--- src/rtl/ssd_capture.sv ---
// Seven-segment bus capture: samples the active-low segment/dp/anode lines, decodes
// each settled digit back to BCD and publishes a complete scan as one frame.
module ssd_capture #(
   parameter int N_DIGITS      = 4,
   parameter int SETTLE_CYCLES = 4
) (
   input  logic                  clk,
   input  logic                  rst_n,
   input  logic [6:0]            segment_in,
   input  logic                  dp_in,
   input  logic [N_DIGITS-1:0]   an_in,
   input  logic                  clr_err,
   output logic [4*N_DIGITS-1:0] digits_o,
   output logic [N_DIGITS-1:0]   dp_o,
   output logic [N_DIGITS-1:0]   digit_ok_o,
   output logic                  frame_valid_o,
   output logic                  err_o
);

   localparam int         IW       = (N_DIGITS > 1) ? $clog2(N_DIGITS) : 1;
   localparam logic [7:0] SETTLE_L = 8'(SETTLE_CYCLES);

   typedef enum logic [1:0] {IDLE, SETTLE, HOLD} state_t;

   state_t                state_q, state_d;
   logic [6:0]            seg_s_q;
   logic                  dp_s_q;
   logic [N_DIGITS-1:0]   an_s_q;
   logic [IW-1:0]         idx_q, idx_d;
   logic [6:0]            pat_q, pat_d;
   logic                  dpl_q, dpl_d;
   logic [7:0]            cnt_q, cnt_d;
   logic [N_DIGITS-1:0]   seen_q, seen_d;
   logic [4*N_DIGITS-1:0] sh_dig_q, sh_dig_d, digits_q, digits_d;
   logic [N_DIGITS-1:0]   sh_dp_q, sh_dp_d, dp_q, dp_d;
   logic [N_DIGITS-1:0]   sh_ok_q, sh_ok_d, ok_q, ok_d;
   logic                  frame_q, frame_d, err_q, err_d;

   logic [N_DIGITS-1:0]   low;
   logic                  single, blank, multi, same, load, inc, capture;
   logic [IW-1:0]         s_idx;
   logic [4:0]            dec;
   logic [N_DIGITS-1:0]   seen_new;

   // Returns {ok, bcd}; unknown patterns decode to F with ok cleared.
   function automatic logic [4:0] decode(input logic [6:0] p);
      case (p)
         7'b0000001: return {1'b1, 4'd0};
         7'b1001111: return {1'b1, 4'd1};
         7'b0010010: return {1'b1, 4'd2};
         7'b0000110: return {1'b1, 4'd3};
         7'b1001100: return {1'b1, 4'd4};
         7'b0100100: return {1'b1, 4'd5};
         7'b0100000: return {1'b1, 4'd6};
         7'b0001101: return {1'b1, 4'd7};
         7'b0000000: return {1'b1, 4'd8};
         7'b0000100: return {1'b1, 4'd9};
         default:    return {1'b0, 4'hF};
      endcase
   endfunction

   always_comb begin
      // NOTE: every variable gets a default before any branch so no latch is inferred.
      state_d  = state_q;
      idx_d    = idx_q;
      pat_d    = pat_q;
      dpl_d    = dpl_q;
      cnt_d    = cnt_q;
      seen_d   = seen_q;
      sh_dig_d = sh_dig_q;
      sh_dp_d  = sh_dp_q;
      sh_ok_d  = sh_ok_q;
      digits_d = digits_q;
      dp_d     = dp_q;
      ok_d     = ok_q;
      frame_d  = 1'b0;
      load     = 1'b0;
      inc      = 1'b0;
      capture  = 1'b0;
      seen_new = seen_q;

      low    = ~an_s_q;
      single = $onehot(low);
      blank  = (low == '0);
      multi  = !single && !blank;
      s_idx  = '0;
      for (int i = 0; i < N_DIGITS; i++) begin
         if (low[i]) s_idx = IW'(i);
      end
      same = (s_idx == idx_q) && (seg_s_q == pat_q) && (dp_s_q == dpl_q);
      dec  = decode(seg_s_q);

      unique case (state_q)
         IDLE: if (single) load = 1'b1;
         default: begin
            if (!single) begin
               state_d = IDLE;
               cnt_d   = '0;
            end else if (!same) begin
               load = 1'b1;
            end else if (state_q == SETTLE) begin
               inc   = 1'b1;
               cnt_d = (cnt_q >= SETTLE_L) ? cnt_q : cnt_q + 8'd1;
            end
         end
      endcase

      if (load) begin
         idx_d   = s_idx;
         pat_d   = seg_s_q;
         dpl_d   = dp_s_q;
         cnt_d   = 8'd1;
         state_d = SETTLE;
      end

      // A digit is taken on the cycle the counter reaches the settle threshold.
      if ((load || inc) && cnt_d == SETTLE_L) begin
         capture               = 1'b1;
         state_d               = HOLD;
         sh_dig_d[4*s_idx +: 4] = dec[3:0];
         sh_ok_d[s_idx]        = dec[4];
         sh_dp_d[s_idx]        = dp_s_q;
         seen_new              = seen_q | (N_DIGITS'(1) << s_idx);
         if (&seen_new) begin
            digits_d = sh_dig_d;
            dp_d     = sh_dp_d;
            ok_d     = sh_ok_d;
            frame_d  = 1'b1;
            seen_d   = '0;
         end else begin
            seen_d = seen_new;
         end
      end

      if (multi || (capture && !dec[4])) err_d = 1'b1;
      else if (clr_err)                  err_d = 1'b0;
      else                               err_d = err_q;
   end

   // NOTE: sequential state uses non-blocking assignments only, so every flop sees pre-edge values.
   always_ff @(posedge clk or negedge rst_n) begin
      if (!rst_n) begin
         seg_s_q  <= '1;
         dp_s_q   <= 1'b1;
         an_s_q   <= '1;
         state_q  <= IDLE;
         idx_q    <= '0;
         pat_q    <= '0;
         dpl_q    <= 1'b0;
         cnt_q    <= '0;
         seen_q   <= '0;
         sh_dig_q <= '0;
         sh_dp_q  <= '0;
         sh_ok_q  <= '0;
         digits_q <= '0;
         dp_q     <= '0;
         ok_q     <= '0;
         frame_q  <= 1'b0;
         err_q    <= 1'b0;
      end else begin
         seg_s_q  <= segment_in;
         dp_s_q   <= dp_in;
         an_s_q   <= an_in;
         state_q  <= state_d;
         idx_q    <= idx_d;
         pat_q    <= pat_d;
         dpl_q    <= dpl_d;
         cnt_q    <= cnt_d;
         seen_q   <= seen_d;
         sh_dig_q <= sh_dig_d;
         sh_dp_q  <= sh_dp_d;
         sh_ok_q  <= sh_ok_d;
         digits_q <= digits_d;
         dp_q     <= dp_d;
         ok_q     <= ok_d;
         frame_q  <= frame_d;
         err_q    <= err_d;
      end
   end

   assign digits_o      = digits_q;
   assign dp_o          = dp_q;
   assign digit_ok_o    = ok_q;
   assign frame_valid_o = frame_q;
   assign err_o         = err_q;

endmodule

--- config.mk ---
export PLATFORM = asap7
export DESIGN_NAME = ssd_capture
export DESIGN_NICKNAME = d
export VERILOG_FILES = /design/src/rtl/ssd_capture.sv
export SDC_FILE = /design/constraint.sdc
export NUM_CORES = 1
export LEC_CHECK = 0
export ABC_AREA = 1
export BUFFER_PORTS_ARGS = -buffer_cell BUFx2_ASAP7_75t_R
export CAP_MARGIN = 30
export CORE_MARGIN = 1.5
export CORE_UTILIZATION = 45
export CORNER = WC
export CTS_CLUSTER_SIZE = 12
export DETAILED_ROUTE_END_ITERATION = 7
export PLACE_DENSITY = 0.74
export REMOVE_ABC_BUFFERS = 1
export SYNTH_ARGS = -nofsm -noshare
export SYNTH_HDL_FRONTEND = slang
export SYNTH_SLANG_ARGS = --single-unit
--- constraint.sdc ---
# times in ps, capacitances in fF
create_clock -name clk -period 1105 [get_ports clk]
set_input_delay 55.25 -clock clk [delete_from_list [all_inputs] [get_ports clk]]
set_output_delay 55.25 -clock clk [all_outputs]
set_load 1 [all_outputs]
==> run metrics, run 1 <==
largest net degree at the start of global routing=65; total track usage=6.41%; CTS HTree Levels=3; WP data arrival=833 ps; dpl hpwl=998 um; result of the run=finished clean; # placed instances=738; Worst Path Required=1171 ps; GPL Wtd Cong=0.538; Via density=6.25; r2r worst-path depth=11; Peak Freq=1300 MHz; synth warn=1; post-cts resize count=0; die area=256 um2; M3 WL=just under 700 um; crit path capture type=flop; Port Buf Inserts=40; non-filler instance count after layout=780; RR Endpoint=digits_o[6]; Syn Inst Count=540; average size of a mapped cell=roughly 0.14 um2; die width=16.0 um; most common cell after layout, fill and taps aside=INVx1; Slew Viols, Final=0; antenna-violating nets left=0; final WL=1330 um; Worst R2R Start=seg_s_q[3]; maximum fanout along the worst path=57; DR WL/cell=1.70 um; vias=a little under 5000; Rel. slew slack=10.7%; first-pass GRT wire length=2180 um; synthesized area=roughly 76 um2; Nets=~700; CTS Buf Count=9; final instance area=87.0 um2; Post-CTS Hold Fix Bufs=24; critical path launch point=seg_s_q[3]; Longest Clk Path Bufs=2; Min-Delay Path Class=in -> reg; number of library cell types mapped by synthesis=35; antenna cell count=0; most frequent cells in the layout=INVx1, DFFASRHQNx1, TIEHIx1; Initial Util=46.2%; vias in the first global route=between 4000 and 5000; clock latency on the worst-skew pair=around 95 ps; RSZ-0062 raised after global routing=false; clk slew on worst S/H paths=roughly 38 ps; setup repair bufs after CTS=0; Synth-to-Final Area Change=14.4%; CTS tree=done; GRT Residual Overflow=0; sequential share of the synthesized area=42.9%; fin crit period=~770 ps; WS Path Type=reg -> reg; placed cell area=83.2 um2; flop2flop setup slack=338 ps; Root Driver=BUFx4; initial drt markers=108; wire length on M4=91 um; CP endpoint=digits_o[6]; I/O pin cnt=41; clock tree sinks=86; #FFs+latches synth=86; drt pass-1 iters=3; share of cells above drive strength 1=21.6%; die height=16.0 um; row cnt=47; Core Util, Final=52.9%; Setup TNS=0 ps; Leak=847 nW; M2 WL=515 um; actual slew at the worst max-slew pin=286 ps; CORE AREA=164 um2; Worst Clk Skew=around 6.8 ps; PD cells=1460 nW/um2; max cap viols=0; Final Power=approximately 130 uW; Tcrit/Tclk final=69.4%; setup violators final=0; startpoint types=flop; residual DRC count=0; Final Hold Vio Count=0; maximum vdd drop=0.000527 V
[worst max-delay path, cell delays in order, from the launching register on]
cell and delay [ps]:
DFFASRHQNx1 146, XNOR2x2 78, NAND2x1 24, NOR2x1 20
NAND2x1 29, NOR3x1 28, OAI21x1 74, NOR3x2 63
NAND3x2 52, BUFx5 112, NOR3x1 65, NOR2x2 20
[metal layers]
layer	part of all wire (%)	track usage [%]
M2	39	14.7
M3	52	13.0
M4	6.9	1.31
M5	2.6	2.10
M6	0	0
M7	0	0
[power by group]
group	switching (mW)	internal, mW	total, mW	leakage [nW]
Clock	0.0238	0.0228	0.0467	32.1
Sequential	0.00347	0.0469	0.0505	171
Combinational	0.0175	0.0117	0.0298	644
Total	0.0448	0.0814	0.127	847
[layout make-up]
class,instances,area (um2)
fillers,831,77.5
multi-input cells,329,36.4
flip-flops and latches,86,32.6
repair buffers,70,5.18
inverters,99,4.43
tie cells,86,3.76
well taps,94,2.74
clock buffers,14,1.72
clock inverters,2,0.146
[cells in the mapped netlist, drive strengths merged]
cell,instances,area share [%]
OA21,9,1.2
AOI22,7,1.3
OA211,2,0.31
OR3,5,0.58
NOR2,69,8.5
AND4,4,0.54
AND2,14,1.7
XNOR2,8,1.7
NOR3,9,2.2
NAND3,11,3.0
AOI21,22,3.4
INV,99,5.8
MAJ,1,0.17
DFFASRHQN,86,43
NAND2,51,5.9
AND3,5,0.58
OAI22,2,0.38
AND5,1,0.15
BUF,25,3.4
TIEHI,1,0.058
AO21,28,3.2
OAI21,72,11
XOR2,9,1.9
[stage by stage]
stage               setup WS (ps)  hold WS (ps)
floorplan                     148          12.4
global placement              357          62.0
detailed placement            348          62.2
CTS                           343          2.06
global route                  290         0.777
finish                        338          8.24
[sequential cells by signal, summed over array words and instances (netlist names), 7 cells and up]
| signal | flops |
|---|---|
| cnt_q | 8 |
| sh_dig_q | 16 |
| seg_s_q | 7 |
| digits_o | 16 |
| pat_q | 7 |
[worst min-delay path by stage]
stage / to / startpoint / slack, ps / depth (start not counted)
floorplan: an_s_q[0] / rst_n / 12 / 0
global placement: seg_s_q[4] / segment_in[4] / 62 / 1
detailed placement: seg_s_q[4] / segment_in[4] / 62 / 1
CTS: err_o / clr_err / 2 / 3
global route: an_s_q[1] / an_in[1] / 0.8 / 3
finish: seg_s_q[5] / segment_in[5] / 8 / 3
[cell families after synthesis]
| kind of cell | share of synthesized area, % |
|---|---|
| adders and majority gates | 0.173 |
| and+or+nand+nor | 23.2 |
| xor gates and xnor gates | 3.60 |
| buffers and inverters | 9.22 |
| DFF | 42.9 |
| other | 0.0575 |
| AOI/OAI and AO/OA | 20.9 |
Note: power is estimated with default switching activity, not from simulation.
==> run 2, diff against run 1 <==
Clock period 1105 ps to 770 ps, I/O delays scaled along.
==> run 2 against run 1 <==
  * First-iteration DRC count shrank 18%
  * Worst hold slack got worse by 2.4 ps
  * Critical path depth rose by 1
  * Flip-flop and latch count unchanged
  * Cell count increased by 2.6%
  * Routed wire length is 0.60% higher
  * Clock skew rose by 1.4 ps
  * Count of clock-buffer cells in the layout is 2 lower
  * Cell area rose by 1.6%
  * Sequential power is 43% higher
  * Clock power up 35%
  * Largest power group unchanged
==> run metrics, run 2 (same netlist as run 1, synthesis figures left out) <==
result of the run=finished clean (unchanged); WP data arrival=751 ps (was 833 ps); flop2flop setup slack=82 ps (was 338 ps); Worst Clk Skew=8.19 ps (was 6.78 ps); Worst Setup Slack post-DPL=89.6 ps (was 348 ps); # placed instances=746 (was 738); share of cells above drive strength 1=23.8% (was 21.6%); first-pass GRT wire length=2280 um (was 2180 um); WS Path Type=reg -> reg (unchanged); row cnt=47 (unchanged); DR WL/cell=1.67 um (was 1.70 um); startpoint types=flop (unchanged); Peak Freq=1450 MHz (was 1300 MHz); CTS tree=done (unchanged); Longest Clk Path Bufs=2 (unchanged); top layer in use=M5 (unchanged); final instance area=88.4 um2 (was 87.0 um2); most frequent cells in the layout=INVx1, BUFx2, DFFASRHQNx1, TIEHIx1, OAI21x1 (was INVx1, DFFASRHQNx1, TIEHIx1); clock latency on the worst-skew pair=97 ps (was 95 ps); most common cell after layout, fill and taps aside=INVx1 (unchanged); fin crit period=688 ps (was 767 ps); final WL=1340 um (was 1330 um); Tcrit/Tclk final=89.4% (was 69.4%); setup violators final=0 (unchanged); CTS Buf Count=9 (unchanged); Via density=6.19 (was 6.25); RSZ-0062 raised after global routing=false (unchanged); initial drt markers=89 (was 108); vias=4953 (was 4873); final worst slack=81.7 ps (was 338 ps); GRT Residual Overflow=0 (unchanged); Slew Viols, Final=0 (unchanged); maximum vdd drop=0.000780 V (was 0.000527 V); Worst Path Required=833 ps (was 1171 ps); vias in the first global route=4821 (was 4548); dpl hpwl=1020 um (was 998 um); Root Driver=BUFx4 (unchanged); GPL Wtd Cong=0.522 (was 0.538); residual DRC count=0 (unchanged); Leak=871 nW (was 847 nW); Min-Delay Path Class=in -> async (was in -> reg); actual slew at the worst max-slew pin=252 ps (was 286 ps); crit path capture type=flop (unchanged); CORE AREA=164 um2 (unchanged); total track usage=6.65% (was 6.41%); PD cells=2030 nW/um2 (was 1460 nW/um2); maximum fanout along the worst path=14 (was 57); fillers=863 (was 831); post-cts resize count=0 (unchanged); antenna-violating nets left=0 (unchanged); Rel. slew slack=21.1% (was 10.7%); max cap viols=0 (unchanged); antenna cell count=0 (unchanged); Nets=716 (was 696); largest net degree at the start of global routing=64 (was 65); Initial Util=46.2% (unchanged); clock tree sinks=86 (unchanged); M3 WL=690 um (was 686 um); die area=256 um2 (unchanged); non-filler instance count after layout=800 (was 780); Final Power=179 uW (was 127 uW); placed cell area=83.9 um2 (was 83.2 um2); Core Util, Final=53.8% (was 52.9%); die height=16.0 um (unchanged); drt pass-1 iters=2 (was 3); M2 WL=520 um (was 515 um); clk slew on worst S/H paths=38 ps (about the same); die width=16.0 um (unchanged); wire length on M4=86 um (was 91 um); CTS HTree Levels=3 (unchanged); Synth-to-Final Area Change=16.2% (was 14.4%); Port Buf Inserts=40 (unchanged); Final Hold Vio Count=0 (unchanged); I/O pin cnt=41 (unchanged)
## run 2: changes by cell type in the layout (fill, tap and decap cells not counted)
cell	delta
BUFx3	+1
INVx6	+1
BUFx5	-1
BUFx2	+18
BUFx8	-2
BUFx6f	+2
INVx4	+1
## run 2: final timing paths
path,start,end,cells past startpoint
worst max-delay path,seg_s_q[0],sh_dig_q[10],12
worst max register to register,seg_s_q[0],sh_dig_q[10],12
min in group clk,clr_err,err_o,4
worst min register to register,cnt_q[3],cnt_q[3],1
worst min-delay path,rst_n,pat_q[1],2
max in group asynchronous,rst_n,digits_o[12],3
## run 2: worst max-delay path: stages (launching register included)
cell and delay, ps:
DFFASRHQNx1 147, INVx1 54, AOI22x1 27, NAND2x1 28
NOR2x1 33, NAND3x2 44, OAI21x1 23, OAI21x1 42
INVx2 39, NAND3x2 79, BUFx2 89, NAND2x1 28
OAI21x1 16
## run 2: repair_timing
| item | 4_1_cts | 5_1_grt |
|---|---|---|
| endpoints found under the hold margin | 63 | 0 |
| hold buffers | 38 | 0 |
| setup buffers | 0 | 0 |
## run 2: power breakdown
group	switching, mW	total, mW	internal [mW]
Combinational	0.0255	0.0439	0.0177
Clock	0.0359	0.0632	0.0273
Sequential	0.00486	0.0722	0.0672
Total	0.0663	0.179	0.112
## run 2: stage by stage
| stage | TNS, ps | hold WS, ps |
|---|---|---|
| finish | 0 | 5.83 |
| global route | 0 | 1.09 |
| CTS | 0 | 4.77 |
| detailed placement | 0 | 45.4 |
| global placement | 0 | 45.2 |
| floorplan | -6068 | -4.34 |
## run 2: per-layer routing
metal	global-route usage (%)	vias up
M1	-	1922
M4	1.33	37
M5	2.26	0
M3	13.5	203
M6	0	0
M2	15.2	2791
M7	0	-
## run 2: cell type report
| type | count | area (um2) | area share, % |
|---|---|---|---|
| Inverter | 99 | 4.43 | 5.01 |
| Clock inverter | 4 | 0.350 | 0.396 |
| Multi-Input combinational cell | 329 | 36.4 | 41.2 |
| Tap cell | 94 | 2.74 | 3.10 |
| Clock buffer | 12 | 1.37 | 1.55 |
| Sequential cell | 86 | 32.6 | 36.9 |
| Timing Repair Buffer | 90 | 6.75 | 7.64 |
| Tie cell | 86 | 3.76 | 4.26 |
==> run 3, diff against run 2 <==
==> constraint.sdc (replaced) <==
# times in ps, capacitances in fF
create_clock -name clk -period 770 [get_ports clk]
set_input_delay 0 -clock clk [delete_from_list [all_inputs] [get_ports clk]]
set_output_delay 0 -clock clk [all_outputs]
set_load 1 [all_outputs]
==> run 3 against run 2 <==
  * Cell count up 2.4%
  * Die area unchanged
  * Total power down 0.91%
  * Routed wire length up 0.97%
  * First-iteration DRC count down 4.5%
  * Fmax about the same
  * Combinational power up 3%
==> run metrics, run 3 (same netlist as run 1, synthesis figures left out) <==
# placed instances=746 (unchanged); total track usage=6.67% (was 6.65%); CTS tree=done (unchanged); Core Util, Final=54.6% (was 53.8%); Final Power=178 uW (was 179 uW); placed cell area=83.9 um2 (unchanged); RR Endpoint=sh_dig_q[14] (was sh_dig_q[10]); crit path buf inv count=3 (unchanged); slowest stage cell on the critical path=DFFASRHQNx1 (unchanged); die height=16.0 um (unchanged); final instance area=89.8 um2 (was 88.4 um2); Synth-to-Final Area Change=18.1% (was 16.2%); Leak=890 nW (was 871 nW); delay-heaviest family, CP=simple AND/OR/NAND/NOR gates (unchanged); Initial Util=46.2% (unchanged); I/O pin cnt=41 (unchanged); CTS HTree Levels=3 (unchanged); initial drt markers=85 (was 89); row cnt=47 (unchanged); Worst Path Required=834 ps (was 833 ps); residual DRC count=0 (unchanged); CORE AREA=164 um2 (unchanged); clock latency on the worst-skew pair=96 ps (was 97 ps); Via density=6.12 (was 6.19); most frequent cells in the layout=BUFx2, INVx1, DFFASRHQNx1, TIEHIx1, OAI21x1 (was INVx1, BUFx2, DFFASRHQNx1, TIEHIx1, OAI21x1); GPL Wtd Cong=0.531 (was 0.522); critical path cell sequence=INVx2, AOI21x1, NAND2x1, NAND2x1, NOR2x1, NAND3x2, OAI21x1, OAI21x1, INVx2, NAND3x2, BUFx2, NAND2x1, OAI21x1 (was INVx1, AOI22x1, NAND2x1, NOR2x1, NAND3x2, OAI21x1, OAI21x1, INVx2, NAND3x2, BUFx2, NAND2x1, OAI21x1); critical path launch point=an_s_q[2] (was seg_s_q[0]); Slew Viols, Final=0 (unchanged); Min-Delay Path Class=in -> reg (was in -> async); vias in the first global route=4818 (was 4821); antenna-violating nets left=0 (unchanged); die area=256 um2 (unchanged); fin crit period=689 ps (was 688 ps); Worst R2R Start=an_s_q[2] (was seg_s_q[0]); Post-CTS Hold Fix Bufs=56 (was 38); maximum vdd drop=0.000844 V (was 0.000780 V); largest net degree at the start of global routing=51 (was 64); crit path capture type=flop (unchanged); non-filler instance count after layout=819 (was 800); RSZ-0062 raised after global routing=false (unchanged); result of the run=finished clean (unchanged); WP data arrival=752 ps (was 751 ps); setup violators final=0 (unchanged); dpl hpwl=996 um (was 1020 um); Tcrit/Tclk final=89.5% (was 89.4%); Longest Clk Path Bufs=2 (unchanged); PD cells=1980 nW/um2 (was 2030 nW/um2); WHS=4.09 ps (was 5.83 ps); Peak Freq=1450 MHz (about the same); Root Driver=BUFx4 (unchanged); vias=5012 (was 4953); drt pass-1 iters=2 (unchanged); flop2flop setup slack=81 ps (was 82 ps); most common cell after layout, fill and taps aside=BUFx2 (was INVx1); Final Hold Vio Count=0 (unchanged); clk slew on worst S/H paths=39 ps (was 38 ps); actual slew at the worst max-slew pin=172 ps (was 252 ps); Port Buf Inserts=40 (unchanged); final WL=1350 um (was 1340 um); WS Path Type=reg -> reg (unchanged); max cap viols=0 (unchanged); clock tree sinks=86 (unchanged); fillers=865 (was 863); startpoint types=flop (unchanged); maximum fanout along the worst path=14 (unchanged); DR WL/cell=1.65 um (was 1.67 um); Slowest Stage Delay on Critical Path=121 ps (was 147 ps); Rel. slew slack=46.3% (was 21.1%); GRT Residual Overflow=0 (unchanged); r2r worst-path depth=13 (was 12); die width=16.0 um (unchanged); first-pass GRT wire length=2280 um (about the same); Levels on crit path=13 (was 12); share of cells above drive strength 1=25.8% (was 23.8%); Nets=736 (was 716); CP endpoint=sh_dig_q[14] (was sh_dig_q[10]); CTS Buf Count=9 (unchanged); Worst Clk Skew=6.73 ps (was 8.19 ps); antenna cell count=0 (unchanged); setup repair bufs after CTS=0 (unchanged)
==> run 3: changes by cell type in the layout (fill, tap and decap cells not counted) <==
cell and change:
BUFx2 +19, INVx3 -2, INVx4 +2
==> run 3: worst reg2reg max path: cells and delay by family, from the launching register on <==
family / cells / stage delay, ps
flip-flops: 1 / 121
AO/OA/AOI/OAI: 4 / 121
buffers and inverters: 3 / 171
AND/OR/NAND/NOR: 6 / 245
==> run 3: where the power goes <==
group / total, mW / internal (mW) / switching, mW
Combinational: 0.0454 / 0.0189 / 0.0258
Sequential: 0.0723 / 0.0672 / 0.00489
Clock: 0.0601 / 0.0241 / 0.0360
Total: 0.178 / 0.110 / 0.0667
==> run 3: worst min path at each step <==
stage                       start    endpoint  slack, ps  cells after the start
global placement    segment_in[5]  seg_s_q[5]          7                      1
CTS                 segment_in[6]  seg_s_q[6]        0.8                      5
finish              segment_in[6]  seg_s_q[6]          4                      5
global route        segment_in[6]  seg_s_q[6]       0.07                      5
detailed placement  segment_in[4]  seg_s_q[4]          7                      1
floorplan                   rst_n   an_s_q[0]        -43                      0
==> run 3: layout make-up <==
cell class / instances / area [um2] / share of cell area [%]
Multi-Input combinational cell: 329 / 36.4 / 40.5
Sequential cell: 86 / 32.6 / 36.3
Timing Repair Buffer: 110 / 8.31 / 9.25
Inverter: 99 / 4.43 / 4.94
Tie cell: 86 / 3.76 / 4.19
Tap cell: 94 / 2.74 / 3.05
Clock buffer: 11 / 1.20 / 1.33
Clock inverter: 4 / 0.379 / 0.422
==> run 3: metrics by stage <==
stage / setup TNS [ps] / setup WS, ps
after floorplan: -6068 / -187
after global placement: 0 / 98.3
after detailed placement: 0 / 87.6
after CTS: 0 / 81.9
after global routing: 0 / 48.6
final: 0 / 81.2
==> run 3: layer usage <==
layer / track usage (%) / vias to the layer above / routed length (um)
M1: - / 1962 / -
M2: 15.5 / 2791 / 529
M3: 13.5 / 226 / 683
M4: 1.27 / 33 / 96
M5: 2.20 / 0 / 39
M6: 0 / 0 / 0
M7: 0 / - / 0
